### src/rtl/spi_pkg.sv
// Shared constants and state encoding for the SPI target.
package spi_pkg;

   localparam int unsigned SPI_WORD_W = 8;
   localparam int unsigned CPOL_IDX   = 1;
   localparam int unsigned CPHA_IDX   = 0;

   localparam logic [SPI_WORD_W-1:0] UNDERRUN_BYTE = 8'h00;

   typedef enum logic {
      StIdle  = 1'b0,
      StShift = 1'b1
   } spi_state_e;

endpackage

### src/rtl/spi_target_sync.sv
// Two-flop synchronizer with asynchronous active-low reset and selectable reset value.
module spi_target_sync #(
   parameter logic ResetVal = 1'b0
) (
   input  logic i_clk,
   input  logic i_rst_n,
   input  logic i_d,
   output logic o_q
);

   logic r_meta;
   logic r_sync;

   always_ff @(posedge i_clk or negedge i_rst_n) begin
      if (!i_rst_n) begin
         r_meta <= ResetVal;
         r_sync <= ResetVal;
      end else begin
         r_meta <= i_d;
         r_sync <= r_meta;
      end
   end

   assign o_q = r_sync;

endmodule

### src/rtl/spi_target.sv
// Oversampling SPI target, all four modes, MSB-first, one-entry TX holding register.
// Define SPI_TARGET_ERR_EN to add sticky underrun / frame-error flags with i_err_clr.
module spi_target
   import spi_pkg::*;
(
   input  logic                  i_clk,
   input  logic                  i_rst_n,
   input  logic [1:0]            i_mode,
   input  logic                  i_sclk,
   input  logic                  i_cs_n,
   input  logic                  i_copi,
   output logic                  o_cipo,
   output logic                  o_cipo_oe,
   input  logic [SPI_WORD_W-1:0] i_tx,
   input  logic                  i_tx_valid,
   output logic                  o_tx_ready,
   output logic [SPI_WORD_W-1:0] o_rx,
   output logic                  o_rx_valid,
`ifdef SPI_TARGET_ERR_EN
   input  logic                  i_err_clr,
   output logic                  o_tx_underrun,
   output logic                  o_frame_err,
`endif
   output logic                  o_busy
);

   logic w_sclk_s, w_cs_s, w_copi_s;

   spi_target_sync #(.ResetVal(1'b0)) u_sync_sclk (
      .i_clk(i_clk), .i_rst_n(i_rst_n), .i_d(i_sclk), .o_q(w_sclk_s)
   );
   spi_target_sync #(.ResetVal(1'b1)) u_sync_cs (
      .i_clk(i_clk), .i_rst_n(i_rst_n), .i_d(i_cs_n), .o_q(w_cs_s)
   );
   spi_target_sync #(.ResetVal(1'b0)) u_sync_copi (
      .i_clk(i_clk), .i_rst_n(i_rst_n), .i_d(i_copi), .o_q(w_copi_s)
   );

   logic       r_sclk_q, r_cs_q;
   logic       r_sclk_rise, r_sclk_fall, r_cs_rise, r_cs_fall;
   logic [1:0] r_warm;
   logic       r_armed;

   // CS_n fall detection is armed only once the synchronizer has shown a real high after
   // reset, so a CS_n held low across reset cannot start a frame mid-transfer.
   always_ff @(posedge i_clk or negedge i_rst_n) begin
      if (!i_rst_n) begin
         r_sclk_q    <= 1'b0;
         r_cs_q      <= 1'b1;
         r_sclk_rise <= 1'b0;
         r_sclk_fall <= 1'b0;
         r_cs_rise   <= 1'b0;
         r_cs_fall   <= 1'b0;
         r_warm      <= 2'b00;
         r_armed     <= 1'b0;
      end else begin
         r_sclk_q    <= w_sclk_s;
         r_cs_q      <= w_cs_s;
         r_sclk_rise <= w_sclk_s & ~r_sclk_q;
         r_sclk_fall <= ~w_sclk_s & r_sclk_q;
         r_cs_rise   <= w_cs_s & ~r_cs_q;
         r_cs_fall   <= ~w_cs_s & r_cs_q & r_armed;
         r_warm      <= {r_warm[0], 1'b1};
         r_armed     <= r_armed | (r_warm[1] & w_cs_s);
      end
   end

   spi_state_e            r_state;
   logic [1:0]            r_mode;
   logic [2:0]            r_cnt;
   logic [SPI_WORD_W-1:0] r_rx_sh, r_rx, r_tx_sh, r_hold;
   logic                  r_rx_valid, r_hold_full;

   logic                  w_lead, w_trail, w_in_frame, w_sample, w_shift, w_start;
   logic                  w_load, w_accept;
   logic [SPI_WORD_W-1:0] w_load_byte, w_rx_next;

   assign w_lead      = r_mode[CPOL_IDX] ? r_sclk_fall : r_sclk_rise;
   assign w_trail     = r_mode[CPOL_IDX] ? r_sclk_rise : r_sclk_fall;
   assign w_in_frame  = (r_state == StShift) & ~r_cs_rise;
   assign w_sample    = w_in_frame & (r_mode[CPHA_IDX] ? w_trail : w_lead);
   assign w_shift     = w_in_frame & (r_mode[CPHA_IDX] ? w_lead : w_trail);
   assign w_start     = (r_state == StIdle) & r_cs_fall;
   // Every byte boundary is a shift edge with the counter at zero, in both phases.
   assign w_load      = (w_start & ~i_mode[CPHA_IDX]) | (w_shift & (r_cnt == 3'd0));
   assign w_accept    = i_tx_valid & ~r_hold_full;
   assign w_load_byte = r_hold_full ? r_hold : UNDERRUN_BYTE;
   assign w_rx_next   = {r_rx_sh[SPI_WORD_W-2:0], w_copi_s};

   always_ff @(posedge i_clk or negedge i_rst_n) begin
      if (!i_rst_n) begin
         r_hold      <= '0;
         r_hold_full <= 1'b0;
      end else if (w_accept) begin
         r_hold      <= i_tx;
         r_hold_full <= 1'b1;
      end else if (w_load) begin
         r_hold_full <= 1'b0;
      end
   end

   always_ff @(posedge i_clk or negedge i_rst_n) begin
      if (!i_rst_n) begin
         r_state    <= StIdle;
         r_mode     <= 2'b00;
         r_cnt      <= 3'd0;
         r_rx_sh    <= '0;
         r_rx       <= '0;
         r_rx_valid <= 1'b0;
         r_tx_sh    <= '0;
      end else begin
         r_rx_valid <= 1'b0;
         unique case (r_state)
            StIdle: begin
               if (r_cs_fall) begin
                  r_state <= StShift;
                  r_mode  <= i_mode;
                  r_cnt   <= 3'd0;
                  r_rx_sh <= '0;
                  r_tx_sh <= w_load ? w_load_byte : '0;
               end
            end
            StShift: begin
               if (r_cs_rise) begin
                  r_state <= StIdle;
                  r_tx_sh <= '0;
               end else begin
                  if (w_sample) begin
                     r_rx_sh <= w_rx_next;
                     r_cnt   <= r_cnt + 3'd1;
                     if (r_cnt == 3'd7) begin
                        r_rx       <= w_rx_next;
                        r_rx_valid <= 1'b1;
                     end
                  end
                  if (w_shift) begin
                     r_tx_sh <= w_load ? w_load_byte : {r_tx_sh[SPI_WORD_W-2:0], 1'b0};
                  end
               end
            end
         endcase
      end
   end

   assign o_busy     = (r_state == StShift);
   assign o_cipo_oe  = o_busy;
   assign o_cipo     = o_busy & r_tx_sh[SPI_WORD_W-1];
   assign o_tx_ready = ~r_hold_full;
   assign o_rx       = r_rx;
   assign o_rx_valid = r_rx_valid;

`ifdef SPI_TARGET_ERR_EN
   logic r_tx_underrun, r_frame_err;
   logic w_underrun, w_frame_err;

   assign w_underrun  = w_load & ~r_hold_full;
   assign w_frame_err = (r_state == StShift) & r_cs_rise & (r_cnt != 3'd0);

   // A new error event in the clear cycle wins over the clear.
   always_ff @(posedge i_clk or negedge i_rst_n) begin
      if (!i_rst_n) begin
         r_tx_underrun <= 1'b0;
         r_frame_err   <= 1'b0;
      end else begin
         if (w_underrun)     r_tx_underrun <= 1'b1;
         else if (i_err_clr) r_tx_underrun <= 1'b0;
         if (w_frame_err)    r_frame_err   <= 1'b1;
         else if (i_err_clr) r_frame_err   <= 1'b0;
      end
   end

   assign o_tx_underrun = r_tx_underrun;
   assign o_frame_err   = r_frame_err;
`endif

endmodule

### config.mk
export PLATFORM = ihp-sg13g2
export DESIGN_NAME = spi_target
export DESIGN_NICKNAME = d
export VERILOG_FILES = /design/src/rtl/spi_pkg.sv /design/src/rtl/spi_target_sync.sv /design/src/rtl/spi_target.sv
export SDC_FILE = /design/constraint.sdc
export NUM_CORES = 1
export LEC_CHECK = 0
export ABC_CLOCK_PERIOD_IN_PS = 1450
export BUFFER_PORTS_ARGS = -buffer_cell sg13g2_buf_4
export CAP_MARGIN = 40
export CORE_ASPECT_RATIO = 0.9
export CORE_MARGIN = 25
export CORE_UTILIZATION = 56
export CTS_CLUSTER_DIAMETER = 60
export CTS_CLUSTER_SIZE = 8
export DETAILED_ROUTE_END_ITERATION = 10
export PLACE_DENSITY = 0.91
export SYNTH_ARGS = -nofsm -noshare
export SYNTH_HDL_FRONTEND = slang
export SYNTH_SLANG_ARGS = --single-unit
### constraint.sdc
create_clock -name i_clk -period 1.45 [get_ports i_clk]
set_input_delay 0.0725 -clock i_clk [delete_from_list [all_inputs] [get_ports i_clk]]
set_output_delay 0.0725 -clock i_clk [all_outputs]
set_load 0.02 [all_outputs]
### ihp-sg13g2_excerpts/config.mk
# Excerpt of ihp-sg13g2/config.mk
# The design's config.mk overrides what is set with ?=.
export DONT_USE_CELLS += \
sg13g2_lgcp_1 \
sg13g2_sighold \
sg13g2_slgcp_1 \
sg13g2_dfrbp_2
export MIN_ROUTING_LAYER    ?= Metal2
export MAX_ROUTING_LAYER    ?= Metal5
### ihp-sg13g2_excerpts/tech.lef
# Excerpt of ihp-sg13g2/lef/sg13g2_tech.lef
LAYER Metal2
  TYPE ROUTING ;
  DIRECTION VERTICAL ;
  PITCH 0.48 ;
  WIDTH 0.20 ;
END Metal2
LAYER Metal3
  TYPE ROUTING ;
  DIRECTION HORIZONTAL ;
  PITCH 0.42 ;
  WIDTH 0.20 ;
END Metal3
LAYER Metal4
  TYPE ROUTING ;
  DIRECTION VERTICAL ;
  PITCH 0.48 ;
  WIDTH 0.20 ;
END Metal4
LAYER Metal5
  TYPE ROUTING ;
  DIRECTION HORIZONTAL ;
  PITCH 0.42 ;
  WIDTH 0.20 ;
END Metal5
# Excerpt of ihp-sg13g2/lef/sg13g2_stdcell.lef
SITE CoreSite
  CLASS CORE ;
  SIZE 0.48 BY 3.78 ;
END CoreSite
### ihp-sg13g2_excerpts/setRC.tcl
# Excerpt of ihp-sg13g2/setRC.tcl
# kohm/um and pF/um, for estimates until the routed wires are extracted.
set_layer_rc -layer Metal2 -resistance 2.53519E-03 -capacitance 1.69121E-04
set_layer_rc -layer Metal3 -resistance 1.54329E-03 -capacitance 1.82832E-04
set_layer_rc -layer Metal4 -resistance 6.31424E-04 -capacitance 1.66454E-04
set_layer_rc -layer Metal5 -resistance 6.84051E-04 -capacitance 8.57431E-05
set_wire_rc -signal -resistance 2.07259E-03 -capacitance 1.73072E-04
set_wire_rc -clock -resistance 2.48603E-03 -capacitance 1.44812E-04
### ihp-sg13g2_excerpts/cells.lib
/* An excerpt, not the whole library; the values are those that the flow read. Cells: for some kinds
   of gate, the type with the most instances after synthesis of the first run. Some cells of the
   worst setup path after synthesis of the first run are included. Some of that path's arcs have
   their delay table, in full. The other tables are samples, cut to their first index points. Other
   cells, attributes and tables are omitted. */
/* ihp-sg13g2/lib/sg13g2_stdcell_typ_1p20V_25C.lib */
library (sg13g2_stdcell_typ_1p20V_25C) {
  delay_model : table_lookup;
  capacitive_load_unit (1,pf);
  leakage_power_unit : "1pW";
  time_unit : "1ns";
  voltage_unit : "1V";
  input_threshold_pct_fall : 50;
  input_threshold_pct_rise : 50;
  nom_temperature : 25;
  nom_voltage : 1.2;
  output_threshold_pct_fall : 50;
  output_threshold_pct_rise : 50;
  slew_lower_threshold_pct_fall : 20;
  slew_lower_threshold_pct_rise : 20;
  slew_upper_threshold_pct_fall : 80;
  slew_upper_threshold_pct_rise : 80;
  operating_conditions (sg13g2_stdcell_typ_1p20V_25C) {
    process : 1;
    temperature : 25;
    voltage : 1.2;
  }
  lu_table_template (TIMING_DELAY_7x7ds1) {
    variable_1 : input_net_transition;
    variable_2 : total_output_net_capacitance;
  }
  power_lut_template (passive_POWER_7x1ds1) {
    variable_1 : input_transition_time;
  }
  cell (sg13g2_dfrbpq_1) {
    area : 48.9888;
    cell_leakage_power : 510.516;
    pin (Q) {
      direction : "output";
      function : "IQ";
    }
    pin (CLK) {
      direction : "input";
      capacitance : 0.00276968;
      internal_power () {
        rise_power (passive_POWER_7x1ds1) {
          index_1 ("0.0186, 0.0966, 0.174");
          values ( \
            "0.0110468, 0.0106605, 0.0106869" \
          );
        }
      }
    }
    pin (D) {
      direction : "input";
      capacitance : 0.00141962;
    }
    pin (RESET_B) {
      direction : "input";
      capacitance : 0.00508666;
    }
    ff (IQ,IQN) {
      clear : "RESET_B'";
      clocked_on : "CLK";
      next_state : "D";
    }
  }
  cell (sg13g2_inv_1) {
    area : 5.4432;
    cell_leakage_power : 63.0032;
    pin (Y) {
      direction : "output";
      function : "!(A)";
    }
    pin (A) {
      direction : "input";
      capacitance : 0.00286745;
    }
  }
  cell (sg13g2_mux2_1) {
    area : 18.144;
    cell_leakage_power : 246.339;
    pin (X) {
      direction : "output";
      function : "(!S*A0)+(S*A1)";
    }
    pin (A0) {
      direction : "input";
      capacitance : 0.00278055;
    }
    pin (A1) {
      direction : "input";
      capacitance : 0.00288461;
    }
    pin (S) {
      direction : "input";
      capacitance : 0.00505031;
    }
  }
  cell (sg13g2_nand4_1) {
    area : 10.8864;
    pin (Y) {
      direction : "output";
      function : "!(A*B*C*D)";
      timing () {
        related_pin : "D";
        timing_sense : negative_unate;
        timing_type : combinational;
        cell_fall (TIMING_DELAY_7x7ds1) {
          index_1 ("0.0186, 0.0966, 0.174, 0.3294, 0.6408, 1.263, 2.5074");
          index_2 ("0.001, 0.0234, 0.039, 0.0648, 0.108, 0.18, 0.3");
          values ( \
            "0.0829563, 0.26089, 0.383439, 0.585524, 0.924268, 1.4886, 2.429", \
            "0.108794, 0.289985, 0.412895, 0.615797, 0.954387, 1.51909, 2.45905", \
            "0.1265, 0.313436, 0.436884, 0.639755, 0.978807, 1.54337, 2.48389", \
            "0.15249, 0.354015, 0.480567, 0.684932, 1.02435, 1.58912, 2.53059", \
            "0.187634, 0.422377, 0.557601, 0.77073, 1.11463, 1.68012, 2.62139", \
            "0.228723, 0.531543, 0.685669, 0.918641, 1.28188, 1.86062, 2.80524", \
            "0.284925, 0.693449, 0.885356, 1.15815, 1.56272, 2.18255, 3.1595" \
          );
        }
      }
    }
    pin (A) {
      direction : "input";
      capacitance : 0.00287103;
    }
    pin (B) {
      direction : "input";
      capacitance : 0.00301034;
    }
    pin (C) {
      direction : "input";
      capacitance : 0.00302907;
    }
    pin (D) {
      direction : "input";
      capacitance : 0.00299934;
    }
  }
  cell (sg13g2_nor2_1) {
    area : 7.2576;
    pin (Y) {
      direction : "output";
      function : "!(A+B)";
      timing () {
        related_pin : "A";
        timing_sense : negative_unate;
        timing_type : combinational;
        cell_rise (TIMING_DELAY_7x7ds1) {
          index_1 ("0.0186, 0.0966, 0.174, 0.3294, 0.6408, 1.263, 2.5074");
          index_2 ("0.001, 0.0234, 0.039, 0.0648, 0.108, 0.18, 0.3");
          values ( \
            "0.0419479, 0.172917, 0.262696, 0.410879, 0.65908, 1.07259, 1.76256", \
            "0.0656106, 0.20404, 0.294121, 0.442904, 0.691418, 1.10509, 1.79543", \
            "0.078468, 0.231196, 0.322426, 0.471306, 0.720053, 1.13415, 1.82326", \
            "0.0942048, 0.278964, 0.376611, 0.528871, 0.778382, 1.19248, 1.88214", \
            "0.113173, 0.354733, 0.468592, 0.635964, 0.89528, 1.31255, 2.0027", \
            "0.138483, 0.462657, 0.607311, 0.806095, 1.09842, 1.54006, 2.23976", \
            "0.171975, 0.607649, 0.801928, 1.06065, 1.41535, 1.92632, 2.68189" \
          );
        }
      }
    }
    pin (A) {
      direction : "input";
      capacitance : 0.00304068;
    }
    pin (B) {
      direction : "input";
      capacitance : 0.00291906;
    }
  }
  cell (sg13g2_o21ai_1) {
    area : 9.072;
    cell_leakage_power : 126.64;
    pin (Y) {
      direction : "output";
      function : "!((A1+A2)*B1)";
    }
    pin (A1) {
      direction : "input";
      capacitance : 0.00337155;
    }
    pin (A2) {
      direction : "input";
      capacitance : 0.0033406;
    }
    pin (B1) {
      direction : "input";
      capacitance : 0.00320963;
    }
  }
}
## The excerpt's cells in the synthesized netlist of the first run

Instances and area:

| library cell | count | total area (µm²) |
|---|---|---|
| dfrbpq_1 | 54 | 2,645.4 |
| mux2_1 | 19 | 344.7 |
| o21ai_1 | 19 | 172.4 |
| inv_1 | 15 | 81.6 |
| nor2_1 | 3 | 21.8 |
| nand4_1 | 1 | 10.9 |
| other types (18) | 62 | 587.5 |
| total | 173 | 3,864.3 |

## Worst setup path after synthesis of the first run, arc by arc

No wires, ideal clock.

- Kind: register to register
- Launch clock arrival: 0.0000 ns

Arc by arc:

| library cell | pins | transitions | input transition (ns) | output load (pF) | cell delay (ns) | arrival at the output (ns) |
|---|---|---|---|---|---|---|
| dfrbpq_1 | CLK to Q | rise to rise | 0.0000 | 0.0413 | 0.2622 | 0.2622 |
| inv_1 | A to Y | rise to fall | 0.1749 | 0.0124 | 0.1024 | 0.3646 |
| nor2_1 | A to Y | fall to rise | 0.0733 | 0.0116 | 0.1228 | 0.4874 |
| and2_2 | A to X | rise to rise | 0.1160 | 0.0112 | 0.1426 | 0.6300 |
| nand4_1 | D to Y | rise to fall | 0.0444 | 0.0036 | 0.1118 | 0.7419 |
| buf_4 | A to X | fall to fall | 0.0869 | 0.0428 | 0.1246 | 0.8665 |
| mux2_1 | S to X | fall to rise | 0.0484 | 0.0014 | 0.1296 | 0.9961 |

- Arrival time: 0.9961 ns
- Data required time: 1.3312 ns
- Slack: 0.3352 ns

==> results.yml, run 1 <==
critical_path:
  worstReg2RegEnd: "r_tx_sh[1]"
  worstPathRequired_ps: 1540
  critical-path-max-stage-delay_ps: 240
  worst-path-max-fanout: 7
  timing.critical_path.arrival_ps: 1360
  beginning_of_the_worst_register_to_register_path: "o_busy"
  crit_start: "o_busy"
  crit_path_end: "r_tx_sh[1]"
  timing.critical_path.cells: "nand2b_1 > nor3_1 > a21o_1 > buf_1 > a22oi_1 > o21ai_1"
  reg2regPathDepth: 6
  worst_setup_path_start_kind: "flop"
  path_class: "flop to flop"
  critPathCaptureType: "flop"
  timing.critical_path.slowest_stage_cell: "sg13g2_dfrbpq_1"
  rrSetupSlack_ps: 180
die:
  num_rows: 20
  design.die.area_um2: 17700
  top_level_ports: 29
  die_width_um: 138
  dieHeight_um: 129
  starting_utilization_of_the_core_area_pct: 58.8
  core_um2: 6570
  taps: 0
routing:
  routed_via_density: 5.99
  detailroute.via_count: 1324
  wl_per_cell_um: 25.0
  drt_drc_violations_left: 0
  detail-route-antenna-nets: 0
  drt_first_iter_violations: 90
  finalWirelength_um: 5520
  drt_pre_antenna_iters: 4
cells_and_area:
  layout-drive-gt1-share_pct: 19.0
  ff_latch_area_um2: 2650
  utilization_pct: 68.7
  layout_commonest_cell: "sg13g2_dfrbpq_1"
  final_nets: 237
  p_r_area_growth_vs_syn_pct: 16.8
  multi_input_area_um2: 1070
  design_area_um2: 4510
  mostFrequentLayoutCells: "54 x sg13g2_dfrbpq_1, 37 x sg13g2_buf_4, 19 x sg13g2_mux2_1, 19 x sg13g2_o21ai_1, 17 x sg13g2_inv_1"
  final_cells: 221
  diodes: 0
  layout.filler_cells: 264
synthesis:
  synth_area_per_cell_um2: 22.3
  seq_area_frac_synth_pct: 68.5
  unique_cell_type_count_in_the_yosys_netlist: 24
  mappedNetlistNets: 189
  synth_cells: 173
  synth_seq_cells: 54
  ys.warnings.count: 1
  synth_area_um2: 3860
timing:
  finish_stage_setup_viols: 0
  skew_ps: 3.80
  setup_repair_after_global_routing_missed_its_margin: "no"
  fmax_mhz: 786
  timing.final.crit_share_pct: 87.7
  final.setup.tns_ps: 0
  worst_slew_slack_as_a_fraction_of_its_limit_pct: 82.4
  slew_viol_final: 0
  drv_fanout: 0
  layout_min_cycle_time_ps: 1270
  finalHoldViolations: 0
  whs_ps: 32.8
  max_slew.worst_pin.slew_ps: 441
  final.setup.worst_slack_ps: 178
placed_design:
  pre_cts_slack_ps: 130
  post-dp-hpwl_um: 4100
  io_buffer_count: 28
  dp_cells: 207
  placed_area_um2: 4320
  routabilityCongestion: 0.468
global_route:
  antenna_found_initial: 0
  grt-ovfl-total: 0
  grt_first_pass_wirelength_um: 9010
  vias_in_the_first_global_route: 1418
  grt_start_max_net_pins: 9
  grt_util_all_layers_pct: 4.57
cts:
  number_of_buffers_inserted_during_clock_tree_synthesis: 9
  post_cts_setup_buffer_count: 0
  clock_root_buffer: "sg13g2_buf_4"
  cts-htree-levels: 3
  tritoncts_sink_count: 54
  cts_tree: "done"
  cts.clk_slew.worst_paths_ps: 50
  clock_insertion_delay_at_the_later_pin_of_the_skew_report_ps: 230
  clk_path_buf_depth: 2
worst_hold_path:
  whs_path_depth: 3
  min-delay-path-class: "input pin to flop"
run:
  max-cap-violations: 0
status:
  outcome: "completed"
pwr:
  fin_total_pwr_mw: 3.43
  p_leak_nw: 166
  pwr_density_cell_nw_per_um2: 761
  peakVddDrop_uv: 5920
[repair_timing]
action,4_1_cts,5_1_grt
hold endpoints to repair,3,0
gates resized for setup,0,1
hold buffers,3,0
endpoints found under the setup margin,0,7
[report_power, final]
part	switching [mW]	internal, mW
clock network	0.284	0.233
registers	0.122	2.35
logic	0.212	0.233
[synth_stat cells]
| cell | instances | share of area, % |
|---|---|---|
| sg13g2_a21o_1 | 2 | 0.66 |
| sg13g2_a21oi_1 | 4 | 0.94 |
| sg13g2_a22oi_1 | 9 | 2.5 |
| sg13g2_and2_1 | 3 | 0.70 |
| sg13g2_and2_2 | 1 | 0.28 |
| sg13g2_buf_1 | 4 | 0.75 |
| sg13g2_buf_2 | 2 | 0.47 |
| sg13g2_buf_4 | 1 | 0.38 |
| sg13g2_dfrbpq_1 | 54 | 68 |
| sg13g2_inv_1 | 15 | 2.1 |
| sg13g2_mux2_1 | 19 | 8.9 |
| sg13g2_mux2_2 | 1 | 0.52 |
| sg13g2_nand2_1 | 11 | 2.1 |
| sg13g2_nand2b_1 | 3 | 0.70 |
| sg13g2_nand3_1 | 9 | 2.1 |
| sg13g2_nand4_1 | 1 | 0.28 |
| sg13g2_nor2_1 | 3 | 0.56 |
| sg13g2_nor2b_1 | 3 | 0.70 |
| sg13g2_nor3_1 | 3 | 0.70 |
| sg13g2_nor4_1 | 1 | 0.28 |
| sg13g2_o21ai_1 | 19 | 4.5 |
| sg13g2_or2_1 | 2 | 0.47 |
| sg13g2_tiehi | 1 | 0.19 |
| sg13g2_xnor2_1 | 2 | 0.75 |
[registers in the layout, indices dropped and copies added (netlist names), 2 cells and up]
| signal | cells |
|---|---|
| r_hold | 8 |
| r_cnt | 3 |
| r_tx_sh | 8 |
| o_rx | 8 |
| r_mode | 2 |
| r_warm | 2 |
| r_rx_sh | 7 |
[kinds of logic (layout without fill, tap and decap cells)]
family	count (synthesis)	after routing	share of synthesized area [%]
XOR/XNOR	2	2	0.751
AO/OA/AOI/OAI	34	34	8.58
flip-flops	54	54	68.5
multiplexers	20	20	9.44
AND/OR/NAND/NOR	40	40	8.87
other	1	1	0.188
buffers and inverters	22	70	3.71
[worst min-delay path by stage]
stage | from | to | slack (ps)
2_1_floorplan | i_copi | u_sync_copi.r_meta | 100
3_3_place_gp | i_copi | u_sync_copi.r_meta | 160
3_5_place_dp | i_copi | u_sync_copi.r_meta | 170
4_1_cts | i_tx_valid | r_hold_full | 20
5_1_grt | i_tx_valid | r_hold_full | 6
6_report | i_tx_valid | r_hold_full | 30
[metal layers]
metal / routed length [um] / share of wire [%] / GRT usage [%]
Metal3: 2200 / 40 / 6.60
Metal2: 3140 / 57 / 12.5
Metal5: 0 / 0 / 0
Metal4: 179 / 3.2 / 0
[layout make-up]
class,instances,share of cell area (%)
repair buffers,44,12.6
tie cells,1,0.161
clock inverters,2,0.241
flip-flops and latches,54,58.6
inverters,15,1.81
multi-input cells,96,23.7
clock buffers,9,2.89
[critical path: cells and delay by family (launching register included)]
family	cells	cell delay, ps
buffers and inverters	1	150
AND/OR/NAND/NOR	2	340
flip-flops	1	240
AO/OA/AOI/OAI	3	420
(Power assumes the default switching activity.)
==> run 2, diff against run 1 <==
--- a/config.mk
+++ b/config.mk
@@ -5,16 +5,16 @@
 export SDC_FILE = /design/constraint.sdc
 export NUM_CORES = 1
 export LEC_CHECK = 0
-export ABC_CLOCK_PERIOD_IN_PS = 1450
+export ABC_CLOCK_PERIOD_IN_PS = 1100
 export BUFFER_PORTS_ARGS = -buffer_cell sg13g2_buf_4
 export CAP_MARGIN = 40
 export CORE_ASPECT_RATIO = 0.9
 export CORE_MARGIN = 25
-export CORE_UTILIZATION = 56
+export CORE_UTILIZATION = 50
 export CTS_CLUSTER_DIAMETER = 60
 export CTS_CLUSTER_SIZE = 8
 export DETAILED_ROUTE_END_ITERATION = 10
-export PLACE_DENSITY = 0.91
+export PLACE_DENSITY = 0.86
 export SYNTH_ARGS = -nofsm -noshare
 export SYNTH_HDL_FRONTEND = slang
 export SYNTH_SLANG_ARGS = --single-unit
==> constraint.sdc (replaced) <==
create_clock -name i_clk -period 1.1 [get_ports i_clk]
set_input_delay 0.055 -clock i_clk [delete_from_list [all_inputs] [get_ports i_clk]]
set_output_delay 0.055 -clock i_clk [all_outputs]
set_load 0.02 [all_outputs]
==> run 2 against run 1 <==
- the run now ends with setup timing unresolved
- clock-buffer cell count unchanged
- total power increased by 38%
- sequential share of layout area decreased by 5.1 points
- flip-flop and latch count unchanged
- register-to-register slack got worse by 290 ps
- clock skew increased by 0.66 ps
- via count increased by 14%
- combinational power increased by 77%
- setup slack got worse by 290 ps
- critical path type unchanged
==> results.yml, run 2 (synthesis results as in run 1) <==
status:
  outcome: "finished, violations left"
  violated_checks: "setup timing"
cts:
  clock_insertion_delay_at_the_later_pin_of_the_skew_report_ps: 230
  clock_root_buffer: "sg13g2_buf_4"
  number_of_buffers_inserted_during_clock_tree_synthesis: 9
  clk_path_buf_depth: 2
  cts-htree-levels: 3
  tritoncts_sink_count: 54
  cts.clk_slew.worst_paths_ps: 50
  cts_tree: "done"
worst_hold_path:
  whs_path_depth: 2
  min-delay-path-class: "input pin to flop"
critical_path:
  timing.critical_path.slowest_stage_cell: "sg13g2_dfrbpq_2"
  timing.critical_path.depth: 8
  critical-path-max-stage-delay_ps: 200
  rrSetupSlack_ps: -120
  path_class: "flop to flop"
  reg2regPathDepth: 8
  worst-path-max-fanout: 8
  timing.critical_path.max_delay_family: "buffers and inverters"
  critPathCaptureType: "flop"
  worst_setup_path_start_kind: "flop"
  critical_path_buf_inv_count: 3
  worstPathRequired_ps: 1200
  timing.critical_path.cells: "xnor2_1 > buf_1 > mux2_1 > buf_1 > o21ai_1 > buf_4 > nand2_2 > o21ai_1"
  timing.critical_path.arrival_ps: 1320
routing:
  finalWirelength_um: 6470
  wl_per_cell_um: 25.4
  drt_first_iter_violations: 126
  drt_pre_antenna_iters: 4
  drt_drc_violations_left: 0
  detail-route-antenna-nets: 0
  detailroute.via_count: 1510
  routed_via_density: 5.92
timing:
  finalHoldViolations: 0
  finish_stage_setup_viols: 17
  final.setup.worst_slack_ps: -116
  worst_slew_slack_as_a_fraction_of_its_limit_pct: 90.3
  max_slew.worst_pin.slew_ps: 243
  layout_min_cycle_time_ps: 1220
  fmax_mhz: 822
  setup_repair_after_global_routing_missed_its_margin: "yes"
  skew_ps: 4.46
  timing.final.crit_share_pct: 111
  slew_viol_final: 0
  drv_fanout: 0
cells_and_area:
  layout-drive-gt1-share_pct: 24.3
  final_nets: 271
  p_r_area_growth_vs_syn_pct: 28.1
  mostFrequentLayoutCells: "51 x sg13g2_dfrbpq_1, 39 x sg13g2_buf_4, 27 x sg13g2_buf_1, 19 x sg13g2_mux2_1, 19 x sg13g2_o21ai_1"
  diodes: 0
  layout.filler_cells: 303
  utilization_pct: 67.7
  final_cells: 255
  layout_commonest_cell: "sg13g2_dfrbpq_1"
die:
  core_um2: 7320
  top_level_ports: 29
  starting_utilization_of_the_core_area_pct: 52.8
  design.die.area_um2: 19000
  die_width_um: 143
  taps: 0
  num_rows: 21
  dieHeight_um: 133
global_route:
  antenna_found_initial: 0
  vias_in_the_first_global_route: 1488
  grt_first_pass_wirelength_um: 9320
  grt-ovfl-total: 0
  grt_start_max_net_pins: 9
  grt_util_all_layers_pct: 4.56
pwr:
  peakVddDrop_uv: 12400
  clock_network_power_share_pct: 14.8
  power.internal_mw: 3.83
  p_seq_share_pct: 68.5
  pwr_density_cell_nw_per_um2: 957
  switching_power_mw: 0.907
  pwr-share-comb_pct: 16.6
  p_leak_nw: 192
  power.share.switching_pct: 19.1
placed_design:
  dp_cells: 230
  post-dp-hpwl_um: 4330
  routabilityCongestion: 0.489
  pre_cts_slack_ps: -53.3
  io_buffer_count: 28
run:
  max-cap-violations: 0
==> run 2: layer usage <==
| metal | GRT usage, % | vias up | routed length [um] |
|---|---|---|---|
| Metal4 | 0 | 0 | 230 |
| Metal2 | 12.6 | 665 | 3890 |
| Metal5 | 0 | - | 0 |
| Metal1 | - | 801 | - |
| Metal3 | 6.30 | 44 | 2360 |
==> run 2: metrics by stage <==
stage	TNS, ps	power [mW]	area (um^2)	hold slack [ps]
detailed placement	-371	3.95	4510	148
global route	-2520	4.93	4950	1.82
floorplan	0	3.65	3870	87.2
finish	-1400	4.74	4950	20.6
CTS	-252	4.68	4830	1.03
global placement	0	3.92	4510	147
==> run 2: worst paths after layout <==
kind / start / end
worst max-delay path: r_mode[0] / r_tx_sh[5]
worst min-delay path: i_tx[6] / r_hold[6]
worst max register to register: r_mode[0] / r_tx_sh[5]
worst min register to register: r_warm[0] / r_warm[1]
max in group asynchronous: i_rst_n / o_rx_valid
min in group asynchronous: i_rst_n / u_sync_copi.r_meta
==> run 2: area by class of cell <==
class	count	area [um^2]	area share (%)
tie cells	1	7.26	0.147
repair buffers	78	967	19.5
flip-flops and latches	54	2650	53.5
inverters	15	81.6	1.65
clock buffers	9	131	2.64
multi-input cells	96	1100	22.3
clock inverters	2	10.9	0.220
==> run 2: worst reg2reg max path, delay by kind of cell (launching register included) <==
kind            cells  stage delay (ps)
compound gates      2              130
mux                 1              200
flops               1              200
simple gates        1               60
buf+inv             3              360
xor+xnor            1              140
==> run 2: power by group through the flow <==
stage / sequential, mW / combinational [mW] / clock (mW)
finish: 3.25 / 0.789 / 0.702
global route: 3.28 / 0.858 / 0.791
CTS: 3.24 / 0.728 / 0.715
detailed placement: 3.27 / 0.687 / 0
global placement: 3.26 / 0.664 / 0
floorplan: 3.25 / 0.402 / 0
==> run 2: timing repair <==
| item | 4_1_cts | 5_1_grt |
|---|---|---|
| setup buffers | 2 | 1 |
| endpoints found under the setup margin | 15 | 25 |
| cloned | 0 | 0 |
| pin swaps | 9 | 2 |
| endpoints found under the hold margin | 8 | 4 |
| gates resized for setup | 8 | 11 |
| hold buffers | 8 | 4 |
==> run 3, diff against run 2 <==
--- a/config.mk
+++ b/config.mk
@@ -14,6 +14,7 @@
 export CTS_CLUSTER_DIAMETER = 60
 export CTS_CLUSTER_SIZE = 8
 export DETAILED_ROUTE_END_ITERATION = 10
+export MAX_ROUTING_LAYER = Metal4
 export PLACE_DENSITY = 0.86
 export SYNTH_ARGS = -nofsm -noshare
 export SYNTH_HDL_FRONTEND = slang
==> run 3 against run 2 <==
- the run still ends with setup timing unresolved
- first-iteration DRC count rose by 5.6%
- flip-flop and latch count is the same
- clock skew fell by 1.1 ps
- wire length rose by 0.54%
- final area unchanged
- total power about the same
- non-clock buffer count is the same
- die area unchanged
==> results.yml, run 3 (synthesis results as in run 1) <==
critical_path:
  timing.critical_path.arrival_ps: 1320
  crit_start: "r_mode[0]"
  critical-path-max-stage-delay_ps: 200
  worstPathRequired_ps: 1200
  timing.critical_path.max_delay_family: "buffers and inverters"
  worst-path-max-fanout: 8
  path_class: "flop to flop"
  critical_path_buf_inv_count: 3
  worst_setup_path_start_kind: "flop"
  beginning_of_the_worst_register_to_register_path: "r_mode[0]"
  timing.critical_path.cells: "xnor2_1 > buf_1 > mux2_1 > buf_1 > o21ai_1 > buf_4 > nand2_2 > o21ai_1"
  critPathCaptureType: "flop"
  timing.critical_path.slowest_stage_cell: "sg13g2_dfrbpq_2"
cts:
  cts_tree: "done"
  clock_insertion_delay_at_the_later_pin_of_the_skew_report_ps: 230
  tritoncts_sink_count: 54
  clk_path_buf_depth: 2
  number_of_buffers_inserted_during_clock_tree_synthesis: 9
  cts.clk_slew.worst_paths_ps: 50
  cts-htree-levels: 3
  clock_root_buffer: "sg13g2_buf_4"
worst_hold_path:
  min-delay-path-class: "input pin to flop"
  timing.hold.worst.start: "i_tx[6]"
placed_design:
  routabilityCongestion: 0.584
  post-dp-hpwl_um: 4330
  pre_cts_slack_ps: -53.3
  io_buffer_count: 28
die:
  die_width_um: 143
  core_um2: 7320
  top_level_ports: 29
  taps: 0
  dieHeight_um: 133
  num_rows: 21
  design.die.area_um2: 19000
  starting_utilization_of_the_core_area_pct: 52.8
cells_and_area:
  layout_commonest_cell: "sg13g2_dfrbpq_1"
  layout-drive-gt1-share_pct: 24.3
  mostFrequentLayoutCells: "51 x sg13g2_dfrbpq_1, 39 x sg13g2_buf_4, 27 x sg13g2_buf_1, 19 x sg13g2_mux2_1, 19 x sg13g2_o21ai_1"
  diodes: 0
  utilization_pct: 67.7
  final_nets: 271
  p_r_area_growth_vs_syn_pct: 28.1
routing:
  detailroute.via_count: 1494
  drt_drc_violations_left: 0
  detail-route-antenna-nets: 0
  finalWirelength_um: 6510
  routed_via_density: 5.86
  drt_first_iter_violations: 133
  wl_per_cell_um: 25.5
  drt_pre_antenna_iters: 4
pwr:
  p_seq_share_pct: 68.6
  p_leak_nw: 192
  fin_total_pwr_mw: 4.74
  peakVddDrop_uv: 12400
  power.internal_mw: 3.83
  switching_power_mw: 0.909
  pwr-share-comb_pct: 16.6
  clock_network_power_share_pct: 14.8
  pwr_density_cell_nw_per_um2: 958
  power.share.switching_pct: 19.2
global_route:
  vias_in_the_first_global_route: 1503
  grt-ovfl-total: 0
  grt_first_pass_wirelength_um: 9300
  grt_util_all_layers_pct: 6.30
  grt_start_max_net_pins: 9
  antenna_found_initial: 0
run:
  max-cap-violations: 0
timing:
  finish_stage_setup_viols: 17
  timing.final.crit_share_pct: 111
  final.setup.tns_ps: -1390
  final.setup.worst_slack_ps: -118
  max_slew.worst_pin.slew_ps: 251
  slew_viol_final: 0
  fmax_mhz: 821
  drv_fanout: 0
  skew_ps: 3.36
  layout_min_cycle_time_ps: 1220
  finalHoldViolations: 0
  whs_ps: 19.7
  worst_slew_slack_as_a_fraction_of_its_limit_pct: 90.0
  setup_repair_after_global_routing_missed_its_margin: "yes"
status:
  violated_checks: "setup timing"
  outcome: "finished, violations left"
[run 3: power groups by stage]
stage               logic, mW  clock network (mW)  registers (mW)
detailed placement      0.687                   0            3.27
finish                  0.789               0.702            3.25
floorplan               0.402                   0            3.25
global placement        0.664                   0            3.26
global route            0.858               0.791            3.28
CTS                     0.728               0.715            3.24
[run 3: stage by stage]
step | instance area, um^2 | instances
2_1_floorplan | 3870 | 173
3_3_place_gp | 4510 | 230
3_5_place_dp | 4510 | 230
4_1_cts | 4830 | 251
5_1_grt | 4950 | 255
6_report | 4950 | 255
[run 3: per-layer routing]
layer	track usage (%)	vias to the layer above	wire length, um
Metal1	-	800	-
Metal2	12.7	658	4010
Metal3	6.24	36	2370
Metal4	0	0	132
Metal5	-	-	0
[run 3: worst paths after layout]
| kind | end | slack (ps) | cells past startpoint |
|---|---|---|---|
| setup / recovery | r_tx_sh[5] | -120 | 8 |
| hold / removal | r_hold[6] | 20 | 2 |
| setup reg to reg | r_tx_sh[5] | -120 | 8 |
| hold reg to reg | r_warm[1] | 200 | 0 |
| max in group asynchronous | o_rx_valid | 680 | 3 |
| min in group asynchronous | u_sync_copi.r_meta | 30 | 1 |
[run 3: worst reg2reg max path: cells and delay by family (launching register included)]
kind,cells,stage delay (ps)
mux,1,200
buf+inv,3,350
flops,1,200
compound gates,2,130
xor+xnor,1,140
simple gates,1,50
[run 3: timing repair]
item	CTS	global route
hold buffers	8	4
endpoints found under the hold margin	8	4
resized for setup	8	11
setup endpoints to repair	15	25
setup buffers	2	1
pin swaps	9	2
[run 3: final cells by class]
type	instances	area (um^2)
Inverter	15	81.6
Fill cell	303	2360
Multi-Input combinational cell	96	1100
Sequential cell	54	2650
Tie cell	1	7.26
Clock buffer	9	131
Timing Repair Buffer	78	967
Clock inverter	2	10.9
